$ cat config.mk
export PLATFORM = ihp-sg13g2
export DESIGN_NAME = instr_fetch
export DESIGN_NICKNAME = d
export VERILOG_FILES = /design/src/rtl/ifu_pkg.sv /design/src/rtl/ifu_watchdog.sv /design/src/rtl/instr_fetch.sv
export SDC_FILE = /design/constraint.sdc
export NUM_CORES = 1
export LEC_CHECK = 0
export ABC_AREA = 1
export ABC_CLOCK_PERIOD_IN_PS = 2700
export BUFFER_PORTS_ARGS = -buffer_cell sg13g2_buf_2
export CAP_MARGIN = 20
export CORE_MARGIN = 18
export CORE_UTILIZATION = 50
export DETAILED_ROUTE_END_ITERATION = 12
export PLACE_DENSITY_LB_ADDON = 0.15
export SKIP_LAST_GASP = 1
export SLEW_MARGIN = 20
export SYNTH_ARGS = -nofsm -noshare
export SYNTH_HDL_FRONTEND = slang
export SYNTH_SLANG_ARGS = --single-unit
$ cat constraint.sdc
create_clock -name i_clk -period 2.7 [get_ports i_clk]
set_input_delay 0.27 -clock i_clk [delete_from_list [all_inputs] [get_ports i_clk]]
set_output_delay 0.27 -clock i_clk [all_outputs]
set_load 0.05 [all_outputs]
$ cat src/rtl/ifu_pkg.sv
// Instruction fetch unit shared types and constants.
package ifu_pkg;

    localparam int unsigned XLEN    = 32;
    localparam int unsigned CAUSE_W = 2;

    // Instruction presented whenever no fetched word is held (addi x0,x0,0)
    localparam logic [XLEN-1:0] NOP = 32'h0000_0013;

    typedef enum logic [1:0] {
        S_REQ   = 2'd0,
        S_HOLD  = 2'd1,
        S_FAULT = 2'd2
    } state_e;

    typedef enum logic [CAUSE_W-1:0] {
        FC_NONE     = 2'b00,
        FC_BUS      = 2'b01,
        FC_MISALIGN = 2'b10,
        FC_TIMEOUT  = 2'b11
    } fault_cause_e;

endpackage

$ cat src/rtl/ifu_watchdog.sv
// Fetch watchdog: counts consecutive unanswered request cycles and flags
// expiry on the cycle that would reach TIMEOUT_CYC. Built only with IFU_TIMEOUT_EN.
module ifu_watchdog #(
    parameter int unsigned TIMEOUT_CYC = 15
) (
    input  logic i_clk,
    input  logic i_reset,
    input  logic i_count,
    input  logic i_clear,
    output logic o_expire_c
);

    localparam int unsigned CNT_W = (TIMEOUT_CYC > 1) ? $clog2(TIMEOUT_CYC) : 1;

    logic [CNT_W-1:0] r_cnt;

    // Consecutive wait-cycle counter, cleared on ack or leaving the request state
    always_ff @(posedge i_clk) begin
        if (i_reset || i_clear) begin
            r_cnt <= '0;
        end else if (i_count) begin
            r_cnt <= r_cnt + CNT_W'(1);
        end
    end

    assign o_expire_c = i_count && (r_cnt == CNT_W'(TIMEOUT_CYC - 1));

endmodule

$ cat src/rtl/instr_fetch.sv
// Instruction fetch unit: one outstanding imem request, holds the fetched word
// until the core consumes it, then advances or redirects the PC. Faults are sticky.
// Optional fetch watchdog enabled by defining IFU_TIMEOUT_EN.
module instr_fetch
    import ifu_pkg::*;
#(
    parameter logic [31:0] RESET_PC    = 32'h0000_0000,
    parameter int unsigned TIMEOUT_CYC = 15
) (
    input  logic                i_clk,
    input  logic                i_reset,
    output logic                o_imem_req,
    output logic [XLEN-1:0]     o_imem_addr,
    input  logic                i_imem_ack,
    input  logic [XLEN-1:0]     i_imem_rdata,
    input  logic                i_imem_err,
    output logic [XLEN-1:0]     o_instr,
    output logic [XLEN-1:0]     o_pc,
    output logic                o_instr_vld,
    input  logic                i_instr_rdy,
    input  logic                i_pc_sel,
    input  logic [XLEN-1:0]     i_alu_data,
    output logic                o_fault,
    output logic [CAUSE_W-1:0]  o_fault_cause,
    output logic [XLEN-1:0]     o_retire_cnt
);

    state_e         r_state, w_state_nxt;
    logic [XLEN-1:0] r_pc, w_pc_nxt;
    logic [XLEN-1:0] r_instr, w_instr_nxt;
    logic            r_vld, w_vld_nxt;
    logic            r_req;
    logic            r_fault, w_fault_nxt;
    fault_cause_e    r_cause, w_cause_nxt;
    logic [XLEN-1:0] r_retire, w_retire_nxt;
    logic [XLEN-1:0] w_target;
    logic            w_wd_expire;

    // Redirect target with bit 0 dropped; bit 1 still flags misalignment
    assign w_target = i_alu_data & ~XLEN'(1);

`ifdef IFU_TIMEOUT_EN
    ifu_watchdog #(
        .TIMEOUT_CYC (TIMEOUT_CYC)
    ) u_watchdog (
        .i_clk      (i_clk),
        .i_reset    (i_reset),
        .i_count    ((r_state == S_REQ) && !i_imem_ack),
        .i_clear    ((r_state != S_REQ) || i_imem_ack),
        .o_expire_c (w_wd_expire)
    );
`else
    // No watchdog: requests wait indefinitely and TIMEOUT_CYC has no effect
    assign w_wd_expire = 1'b0 & (TIMEOUT_CYC == 0);
`endif

    // Next-state and next-register values
    always_comb begin
        w_state_nxt  = r_state;
        w_pc_nxt     = r_pc;
        w_instr_nxt  = r_instr;
        w_vld_nxt    = r_vld;
        w_fault_nxt  = r_fault;
        w_cause_nxt  = r_cause;
        w_retire_nxt = r_retire;
        case (r_state)
            S_REQ: begin
                if (i_imem_ack) begin
                    if (i_imem_err) begin
                        w_state_nxt = S_FAULT;
                        w_fault_nxt = 1'b1;
                        w_cause_nxt = FC_BUS;
                    end else begin
                        w_state_nxt = S_HOLD;
                        w_instr_nxt = i_imem_rdata;
                        w_vld_nxt   = 1'b1;
                    end
                end else if (w_wd_expire) begin
                    w_state_nxt = S_FAULT;
                    w_fault_nxt = 1'b1;
                    w_cause_nxt = FC_TIMEOUT;
                end
            end
            S_HOLD: begin
                if (i_instr_rdy) begin
                    w_retire_nxt = r_retire + XLEN'(1);
                    w_vld_nxt    = 1'b0;
                    w_instr_nxt  = NOP;
                    w_state_nxt  = S_REQ;
                    if (!i_pc_sel) begin
                        w_pc_nxt = r_pc + XLEN'(4);
                    end else if (w_target[1]) begin
                        w_state_nxt = S_FAULT;
                        w_fault_nxt = 1'b1;
                        w_cause_nxt = FC_MISALIGN;
                    end else begin
                        w_pc_nxt = w_target;
                    end
                end
            end
            default: begin
                w_state_nxt = S_FAULT;
            end
        endcase
    end

    // State and datapath registers; reset overrides everything
    always_ff @(posedge i_clk) begin
        if (i_reset) begin
            r_state  <= S_REQ;
            r_pc     <= RESET_PC;
            r_instr  <= NOP;
            r_vld    <= 1'b0;
            r_req    <= 1'b1;
            r_fault  <= 1'b0;
            r_cause  <= FC_NONE;
            r_retire <= '0;
        end else begin
            r_state  <= w_state_nxt;
            r_pc     <= w_pc_nxt;
            r_instr  <= w_instr_nxt;
            r_vld    <= w_vld_nxt;
            r_req    <= (w_state_nxt == S_REQ);
            r_fault  <= w_fault_nxt;
            r_cause  <= w_cause_nxt;
            r_retire <= w_retire_nxt;
        end
    end

    assign o_imem_req    = r_req;
    assign o_imem_addr   = r_pc;
    assign o_pc          = r_pc;
    assign o_instr       = r_instr;
    assign o_instr_vld   = r_vld;
    assign o_fault       = r_fault;
    assign o_fault_cause = r_cause;
    assign o_retire_cnt  = r_retire;

endmodule

Word-level counts from Yosys, hierarchy flattened. Index checks and enable logic that the tools add are counted.

Muxes and demuxes: 28. $add $sub $neg: 2. Reduce and logical (&&, ||, !) cells: 7. Eq/ne operators: 8.

Operators with widths (count): $mux W32 (5); $pmux W32 S2 (1); $add A32 B1 Y32 const B (1); $add A32 B3 Y32 const B (1); $mux W2 (10); $ne A2 B2 Y1 const B (7); $mux W1 (8); $pmux W2 S2 (2); $reduce_and A6 Y1 (1); $logic_not A2 Y1 (2); $pmux W1 S2 (2); $reduce_and A4 Y1 (1); $reduce_and A3 Y1 (1); $eq A2 B1 Y1 const B (1); $reduce_and A2 Y1 (1); $reduce_bool A2 Y1 (1).

Output and inout bits: 133. Logic and storage cells: 53. Input port bits: 70. Register bits: 103.

Logic depth before layout (Yosys ltp). Gate-level depths: netlist (run 1).

Word-level depth: 5. Depth in mapped cells: 21. Depth with buffers taken out: 21.

Worst setup path after synthesis (run 1). No wires, ideal clock.

Kind: register -> register. Start point: register r_pc[4] (netlist: o_imem_addr[4]). End point: register r_pc[31] (netlist: o_imem_addr[31]). Arrival: 2580 ps. Buffers on the path: 0. Stages on the path, launching flop included: 18. Slack: -1 ps. Setup time: 121 ps. Data required time: 2579 ps. Clock period less this slack: 2701 ps. Cells stage by stage: dfrbpq_1 -> inv_1 -> nor3_2 -> nand4_1 -> nor3_2 -> nand4_1 -> nor3_2 -> nand4_1 -> nor3_2 -> nand4_1 -> nor3_2 -> nand3_1 -> nor3_2 -> nand2_1 -> nand2_1 -> nand3_1 -> nand2_1 -> a21oi_2.

Word-level cells in the longest chain between the ends: 2.

Ends and longest elaborated chain: start: declaration (RTL line instr_fetch.sv:29) `logic [XLEN-1:0] r_pc, w_pc_nxt;`; start signal: assignment (RTL line instr_fetch.sv:120) `r_pc <= w_pc_nxt;`; $add A32 B3 Y32 (RTL line instr_fetch.sv:91) `w_pc_nxt = r_pc + XLEN'(4);`; $mux W32 (RTL line instr_fetch.sv:90) `if (!i_pc_sel) begin`.

Every way passes these cells. A chain may end at the register's enable or synchronous reset.

Worst setup path after layout (run 1).
Start point: register r_pc[2] (netlist: o_imem_addr[2]). End point: register r_pc[30] (netlist: o_imem_addr[30]).

Same word-level chain as after synthesis.

==> flow_summary.yaml, run 1 <==
logic_synthesis:
  yosys_warnings: 1
  synth_area_leaders: "dfrbpq_1, nor2_1, buf_1"
  syn_area_sq_um: 9188
  yosys.area.top_type_share_pct: 53.86
  synth_cells: 591
  ys_types: 28
  synth-seq-cells: 101
  ys_seq_area_share_pct: 53.86
  avgSynthCellArea_sq_um: 15.55
  yosys.area.top_type: "dfrbpq_1"
critical_path:
  max_stage_delay_ns: 0.20
  startpoint: "o_imem_addr[2]"
  end_kind: "flop"
  rrSetupSlack_ns: 0.13
  r2r_cells: 17
  crit_slowest_cell: "dfrbpq_2"
  cp-endpoint: "o_imem_addr[30]"
  crit_buf_inv: 2
  cp_num_cells: 17
  critPathArrivalTime_ns: 2.79
  cp_cell_sequence: "nand2_2 > nor3_2 > nand4_1 > nor3_2 > nand4_1 > nor3_2 > nand4_1 > nor3_2 > nand4_1 > nor3_2 > nand3_1 > buf_4 > nor3_2 > buf_1 > xor2_1 > o21ai_1 > a21oi_1"
  rr_endpoint: "o_imem_addr[30]"
  crit-reg2reg-launch: "o_imem_addr[2]"
  worstSetupPathType: "reg2reg"
  path_common_cell: "nor3_2"
  cp_max_fo: 4
  cp.required_ns: 2.91
  start_kind: "flop"
  cp_top_family: "simple AND/OR/NAND/NOR gates"
clock_tree:
  numCtsBuffers: 17
  ctsHtreeMaxLevel: 4
  cts_hold_buffers: 0
  clock-sinks: 101
  cts_tree: "done"
  cts-root-buf: "buf_4"
  clk_pin_slew_ns: 0.04
  clock_latency_ns: 0.35
  cts_buffer_depth: 2
timing:
  setup_viol: 0
  worst_pin_slew_ns: 0.2680
  fin_crit_ns: 2.573
  maxSlewViolCount: 0
  setup_tns_ns: 0
  fin_crit_sh_pct: 95.28
  hold_violations: 0
  maxSlewHeadroom_pct: 89.31
  max_freq_mhz: 388.7
  fin_skew_ns: 0.01793
  drv_fanout: 1
  rsz0062_at_grt: "yes"
floorplanning:
  fp.dieArea_sq_um: 29430
  coreArea_sq_um: 17840
  tapCellCount: 0
  num_rows: 35
  die_y_microns: 171.6
  io_pins: 203
  start_util_pct: 51.49
  die_x_microns: 171.6
detailed_routing:
  ant_nets: 0
  wl_per_cell_microns: 21.91
  route.detailed.drc: 0
  vias: 4618
  vias_per_cell: 5.053
  first_iter_violations: 227
  finalWirelength_microns: 20030
  drtPass1Iterations: 4
layout:
  drive_gt1_share_pct: 24.95
  layout_commonest_cell: "buf_2"
  final_cell_mix: "buf_2, tiehi, dfrbpq_1"
  n_antenna_cell: 0
  syn_to_final_growth_pct: 31.38
  nNetsFinal: 975
  fillers: 928
  layout.cells.non_filler: 914
pwr:
  p_leak_nw: 416.1
  powerDensity_nw_per_um2: 262.4
  p_total_mw: 3.168
  vdd.ir_drop.worst_mv: 6.798
outcome:
  status: "finished, violations left"
  violations: "max-fanout violations"
grt:
  grt_pass1_wl_microns: 30380
  grt_use_total_pct: 8.936
  grt.overflow.total: 0
  grt_max_degree: 17
  first_global_vias: 4697
  antenna_found_initial: 0
placement:
  dp.cells: 871
  routabilityCongestion: 0.5640
  port_buffers: 197
  dp_hpwl_microns: 16360
min_path:
  hold_class: "in2reg"
job:
  drv_cap: 0
[cell families (layout without fill, tap and decap cells)]
group	after synthesis	in the layout	synth area share, %
AOI/OAI and AO/OA	130	130	14.43
xor gates and xnor gates	12	12	1.896
buffers and inverters	119	339	9.243
DFF	101	101	53.86
other	2	105	0.1580
and+or+nand+nor	227	227	20.42
[flip-flops by register name (all words and copies together) (netlist names)]
name,cells
o_fault,1
o_fault_cause,2
o_imem_addr,30
o_imem_req,1
o_instr,32
o_instr_vld,1
o_retire_cnt,32
r_state,2
[routing by layer]
layer,GRT usage [%],wire [microns],up-vias
Metal4,0,241,0
Metal2,22.81,11050,2009
Metal1,-,-,2544
Metal5,0,0,-
Metal3,13.91,8733,65
[Yosys cell counts, drive strengths merged]
master and number:
nor2b 8, tiehi 1, xnor2 9, dfrbpq 101
and4 1, a22oi 29, inv 54, buf 65
a21o 17, a221oi 5, nand2 61, tielo 1
nor3 39, o21ai 33, nand3 14, a21oi 46
nand4 7, nand2b 10, and2 4, xor2 3
nor2 80, nor4 2, nand3b 1
[where the power goes]
group / internal [mW] / switching [mW] / total (mW)
clock: 0.460 / 0.376 / 0.836
sequential: 2.06 / 0.0155 / 2.08
combinational: 0.0790 / 0.175 / 0.254
[per-stage QoR]
| stage | hold slack [ns] | worst slack [ns] | utilization (%) | area [sq um] |
|---|---|---|---|---|
| after global placement | 0.2782 | 0.1815 | 64.43 | 11500 |
| after global routing | 0.04904 | -0.06278 | 67.65 | 12070 |
| after detailed placement | 0.2855 | 0.06408 | 64.43 | 11500 |
| final | 0.08504 | 0.1275 | 67.65 | 12070 |
| after floorplan | 0.3109 | 0.007071 | - | 9937 |
| after CTS | 0.08153 | 0.04859 | 66.96 | 11950 |
[worst min-delay path by stage]
stage / start / end / slack [ns] / cells past startpoint
3_5_place_dp: o_retire_cnt[31] / o_retire_cnt[31] / 0.29 / 1
4_1_cts: i_reset / o_retire_cnt[11] / 0.08 / 2
6_report: i_reset / o_retire_cnt[11] / 0.09 / 2
3_3_place_gp: o_retire_cnt[31] / o_retire_cnt[31] / 0.28 / 1
2_1_floorplan: r_state[0] / r_state[0] / 0.31 / 2
5_1_grt: i_reset / o_retire_cnt[11] / 0.05 / 2
[area by class of cell]
type                       instances  area, sq um  area share, %
inverter                          54        295.7          2.450
timing repair buffer             257         2230          18.47
clock buffer                      17        391.9          3.247
sequential                       101         4955          41.05
tie                              105        762.0          6.313
multi-input combinational        369         3377          27.97
clock inverter                    11        59.88         0.4960
[timing repair]
action / 4_1_cts / 5_1_grt
resized for setup: 0 / 3
endpoints found under the setup margin: 0 / 4
setup buffers: 0 / 15
(Power assumes the default switching activity.)
==> inputs of run 2 (changes only) <==
--- a/config.mk
+++ b/config.mk
@@ -10,7 +10,7 @@
 export BUFFER_PORTS_ARGS = -buffer_cell sg13g2_buf_2
 export CAP_MARGIN = 20
 export CORE_MARGIN = 18
-export CORE_UTILIZATION = 50
+export CORE_UTILIZATION = 45
 export DETAILED_ROUTE_END_ITERATION = 12
 export PLACE_DENSITY_LB_ADDON = 0.15
 export SKIP_LAST_GASP = 1
==> flow_summary.yaml, run 2 (synthesis results as in run 1) <==
layout:
  layout_commonest_cell: "buf_2"
  syn_to_final_growth_pct: 34.30
  fin_util_pct: 61.89
  final_cell_mix: "buf_2, tiehi, dfrbpq_1"
  fillers: 1108
  n_antenna_cell: 0
  drive_gt1_share_pct: 25.31
  final_cell_area_sq_um: 12340
  layout.cells.non_filler: 901
  nNetsFinal: 962
pwr:
  p_total_mw: 3.679
  combPwrFrac_pct: 6.9
  powerDensity_nw_per_um2: 298.1
  p_sw_mw: 0.6359
  p_int_mw: 3.042
  vdd.ir_drop.worst_mv: 6.264
  power_frac_seq_pct: 56.6
  power.share.clock_pct: 36.5
  p_sw_share_pct: 17.29
  p_leak_nw: 533.3
floorplanning:
  num_rows: 37
  io_pins: 203
  die_y_microns: 178.9
  fp.dieArea_sq_um: 32000
  tapCellCount: 0
  start_util_pct: 46.08
  coreArea_sq_um: 19940
  die_x_microns: 178.9
timing:
  max_freq_mhz: 404.4
  hold_violations: 0
  setup_tns_ns: 0
  fin_crit_sh_pct: 91.60
  hold_slack_ns: 0.1617
  worst_pin_slew_ns: 0.3372
  setup_ws_ns: 0.2269
  fin_skew_ns: 0.003278
  fin_crit_ns: 2.473
  setup_viol: 0
  maxSlewViolCount: 0
  maxSlewHeadroom_pct: 86.55
  drv_fanout: 1
clock_tree:
  postCtsResizedCells: 0
  cts_tree: "done"
  cts-root-buf: "buf_8"
  clk_pin_slew_ns: 0.03
  clock_latency_ns: 0.29
  clock-sinks: 101
  numCtsBuffers: 17
  cts_hold_buffers: 0
  cts_buffer_depth: 2
  ctsHtreeMaxLevel: 4
placement:
  dp.cells: 866
  dp_hpwl_microns: 16950
  pre_cts_slack_ns: 0.05170
  dpl_cell_area_sq_um: 11460
  port_buffers: 197
  routabilityCongestion: 0.5640
job:
  drv_cap: 0
grt:
  grt_max_degree: 17
  first_global_vias: 4741
  antenna_found_initial: 0
  grt_use_total_pct: 8.443
  grt.overflow.total: 0
  grt_pass1_wl_microns: 30920
detailed_routing:
  drtPass1Iterations: 4
  wl_metal4_microns: 233
  wl_metal3_microns: 9278
  finalWirelength_microns: 20610
  drt-metal2-wl_microns: 11090
  ant_nets: 0
  route.detailed.drc: 0
  vias_per_cell: 5.064
  wl_per_cell_microns: 22.87
  vias: 4563
  first_iter_violations: 209
outcome:
  violations: "max-fanout violations"
  status: "finished, violations left"
min_path:
  hold_class: "in2reg"
critical_path:
  critPathArrivalTime_ns: 2.64
  worstSetupPathType: "reg2reg"
  cp.required_ns: 2.87
  start_kind: "flop"
  end_kind: "flop"
  cp_max_fo: 4
-- run 2: cell types whose count changed in the layout (fill, tap and decap cells not counted) --
cell / previous run / this run
buf_2: 197 / 199
dfrbpq_1: 97 / 100
dfrbpq_2: 4 / 1
buf_16: 0 / 16
buf_1: 59 / 43
buf_8: 16 / 1
-- run 2: worst max-delay path, cell delays in order, from the launching register on --
cell,delay (ns)
dfrbpq_1,0.21
nand2_2,0.10
nor3_2,0.12
nand4_1,0.11
buf_2,0.11
nor3_2,0.12
nand4_1,0.17
nor3_2,0.11
nand4_1,0.11
buf_2,0.11
nor3_2,0.10
nand4_1,0.11
buf_4,0.12
nor3_2,0.11
nand3_1,0.11
buf_4,0.11
nor3_2,0.13
xor2_1,0.15
o21ai_1,0.07
a21oi_1,0.07
-- run 2: area by class of cell --
cell class | instances | area (sq um) | area share (%)
sequential | 101 | 4950 | 40.11
timing repair buffer | 244 | 2146 | 17.39
clock buffer | 17 | 749.3 | 6.073
multi-input combinational | 369 | 3377 | 27.36
tie | 105 | 762.0 | 6.176
inverter | 54 | 295.7 | 2.397
clock inverter | 11 | 59.88 | 0.4852
-- run 2: timing repair --
| item | 4_1_cts | 5_1_grt |
|---|---|---|
| hold endpoints to repair | 0 | 0 |
| endpoints found under the setup margin | 0 | 5 |
| setup buffers | 0 | 7 |
-- run 2: worst paths after layout --
| kind | from | to | slack, ns | cells past startpoint |
|---|---|---|---|---|
| worst max register to register | o_imem_addr[3] | o_imem_addr[30] | 0.23 | 19 |
| worst min register to register | o_retire_cnt[31] | o_retire_cnt[31] | 0.29 | 1 |
| worst max-delay path | o_imem_addr[3] | o_imem_addr[30] | 0.23 | 19 |
| worst min-delay path | i_reset | o_retire_cnt[10] | 0.16 | 2 |
-- run 2: power by group through the flow --
stage                     Sequential, mW  Combinational (mW)  Clock [mW]
final                               2.08               0.255        1.34
after global routing                2.08               0.276        1.42
after CTS                           2.08               0.253        1.37
after detailed placement            2.10               0.252           0
after global placement              2.10               0.249           0
after floorplan                     2.15               0.113           0
-- run 2: per-layer routing --
| layer | global-route usage (%) | vias up | part of all wire (%) |
|---|---|---|---|
| Metal3 | 13.75 | 50 | 45 |
| Metal1 | - | 2522 | - |
| Metal2 | 20.75 | 1991 | 54 |
| Metal4 | 0 | 0 | 1.1 |
| Metal5 | 0 | - | 0 |
==> inputs of run 3 (changes only) <==
--- a/config.mk
+++ b/config.mk
@@ -6,11 +6,13 @@
 export NUM_CORES = 1
 export LEC_CHECK = 0
 export ABC_AREA = 1
-export ABC_CLOCK_PERIOD_IN_PS = 2700
+export ABC_CLOCK_PERIOD_IN_PS = 2120
 export BUFFER_PORTS_ARGS = -buffer_cell sg13g2_buf_2
 export CAP_MARGIN = 20
+export CELL_PAD_IN_SITES_DETAIL_PLACEMENT = 2
+export CELL_PAD_IN_SITES_GLOBAL_PLACEMENT = 2
 export CORE_MARGIN = 18
-export CORE_UTILIZATION = 45
+export CORE_UTILIZATION = 28
 export DETAILED_ROUTE_END_ITERATION = 12
 export PLACE_DENSITY_LB_ADDON = 0.15
 export SKIP_LAST_GASP = 1
==> constraint.sdc (replaced) <==
create_clock -name i_clk -period 2.12 [get_ports i_clk]
set_input_delay 0.212 -clock i_clk [delete_from_list [all_inputs] [get_ports i_clk]]
set_output_delay 0.212 -clock i_clk [all_outputs]
set_load 0.05 [all_outputs]
==> flow_summary.yaml, run 3 (synthesis results as in run 1) <==
outcome:
  status: "finished, violations left"
  violations: "max-fanout violations, negative setup slack"
timing:
  max_freq_mhz: 416.7
  fin_crit_ns: 2.400
  setup_tns_ns: -1.503
  fin_skew_ns: 0.002854
  maxSlewViolCount: 0
  maxSlewHeadroom_pct: 87.85
  rsz0062_at_grt: "yes"
  hold_violations: 0
  setup_ws_ns: -0.2796
  setup_viol: 8
  fin_crit_sh_pct: 113.2
  drv_fanout: 1
  worst_pin_slew_ns: 0.3047
layout:
  final_cell_mix: "buf_2, tiehi, dfrbpq_1"
  layout_commonest_cell: "buf_2"
  layout.cells.non_filler: 939
  drive_gt1_share_pct: 27.37
  n_antenna_cell: 0
  syn_to_final_growth_pct: 38.49
  final_cell_area_sq_um: 12720
  nNetsFinal: 996
min_path:
  hold_class: "in2reg"
floorplanning:
  tapCellCount: 0
  start_util_pct: 28.66
  io_pins: 203
  coreArea_sq_um: 32060
  fp.dieArea_sq_um: 47150
  die_x_microns: 217.2
  num_rows: 47
  die_y_microns: 217.2
detailed_routing:
  finalWirelength_microns: 25820
  vias_per_cell: 5.072
  ant_nets: 0
  route.detailed.drc: 0
  wl_per_cell_microns: 27.49
  first_iter_violations: 145
  vias: 4763
  drtPass1Iterations: 6
clock_tree:
  clk_pin_slew_ns: 0.03
  cts_buffer_depth: 2
  clock-sinks: 101
  clock_latency_ns: 0.30
  cts_hold_buffers: 0
  numCtsBuffers: 17
  cts_tree: "done"
  ctsHtreeMaxLevel: 4
  cts-root-buf: "buf_8"
critical_path:
  startpoint: "o_imem_addr[3]"
  cp-endpoint: "o_imem_addr[30]"
  r2r_cells: 17
  critPathArrivalTime_ns: 2.57
  cp_cell_sequence: "nand2_2 > nor3_2 > nand4_1 > buf_2 > nor3_2 > nand4_1 > buf_1 > nor3_2 > nand4_1 > nor3_2 > nand4_1 > nor3_2 > nand3_1 > nor3_2 > xor2_1 > o21ai_1 > a21oi_1"
  start_kind: "flop"
  rr_endpoint: "o_imem_addr[30]"
  cp_num_cells: 17
  worstSetupPathType: "reg2reg"
  cp.required_ns: 2.29
  crit_slowest_cell: "dfrbpq_2"
  path_common_cell: "nor3_2"
  max_stage_delay_ns: 0.19
  cp_top_family: "simple AND/OR/NAND/NOR gates"
  end_kind: "flop"
  cp_max_fo: 4
  crit-reg2reg-launch: "o_imem_addr[3]"
  rrSetupSlack_ns: -0.28
  crit_buf_inv: 2
grt:
  grt_use_total_pct: 7.281
  antenna_found_initial: 0
  first_global_vias: 5344
  grt.overflow.total: 0
  grt_pass1_wl_microns: 39300
  grt_max_degree: 17
placement:
  routabilityCongestion: 0.5737
  port_buffers: 197
  dp_hpwl_microns: 21000
  pre_cts_slack_ns: -0.2098
  dp.cells: 887
  dpl_cell_area_sq_um: 11620
pwr:
  vdd.ir_drop.worst_mv: 3.627
  p_total_mw: 4.761
  p_leak_nw: 1243
  powerDensity_nw_per_um2: 374.2
job:
  drv_cap: 0
[run 3: worst min path at each step]
stage | start | cells past startpoint | end | slack, ns
6_report | i_alu_data[2] | 3 | o_imem_addr[2] | 0.11
5_1_grt | i_imem_rdata[6] | 3 | o_instr[6] | 0.08
4_1_cts | i_reset | 2 | o_retire_cnt[7] | 0.09
3_5_place_dp | o_retire_cnt[31] | 1 | o_retire_cnt[31] | 0.28
3_3_place_gp | o_retire_cnt[31] | 1 | o_retire_cnt[31] | 0.28
2_1_floorplan | r_state[0] | 2 | r_state[0] | 0.31
[run 3: through the flow]
step	hold slack, ns	utilization (%)
3_3_place_gp	0.2752	36.25
6_report	0.1053	39.68
2_1_floorplan	0.3109	-
4_1_cts	0.08667	39.30
5_1_grt	0.08247	39.68
3_5_place_dp	0.2842	36.25
[run 3: routing by layer]
layer   share of wire [%]  global-route usage [%]  routed length [microns]
Metal3                 42                   10.96                    10910
Metal4               0.65                  0.1021                      168
Metal5                  0                       0                        0
Metal2                 57                   18.97                    14740
[run 3: final cells by class]
type,count,area (sq um)
Clock buffer,21,778.4
Clock inverter,11,59.88
Fill cell,2233,19340
Inverter,54,310.3
Multi-Input combinational cell,369,3456
Sequential cell,101,4961
Tie cell,105,762.0
Timing Repair Buffer,278,2397
[run 3: worst reg2reg max path, stage delays in order (launching register included)]
cell and delay [ns]:
dfrbpq_2 0.19, nand2_2 0.06, nor3_2 0.12, nand4_1 0.12, buf_2 0.11, nor3_2 0.11
nand4_1 0.16, buf_1 0.12, nor3_2 0.09, nand4_1 0.16, nor3_2 0.14, nand4_1 0.19
nor3_2 0.12, nand3_1 0.13, nor3_2 0.16, xor2_1 0.16, o21ai_1 0.08, a21oi_1 0.07
[run 3: repair_timing]
action	in CTS	in global routing
setup buffers	18	11
gates resized for setup	2	27
pin swaps	0	11
endpoints found under the setup margin	8	19
[run 3: where the power goes]
group	total, mW	internal [mW]	switching [mW]
Combinational	0.337	0.101	0.236
Sequential	2.65	2.63	0.0203
Clock	1.77	1.17	0.604
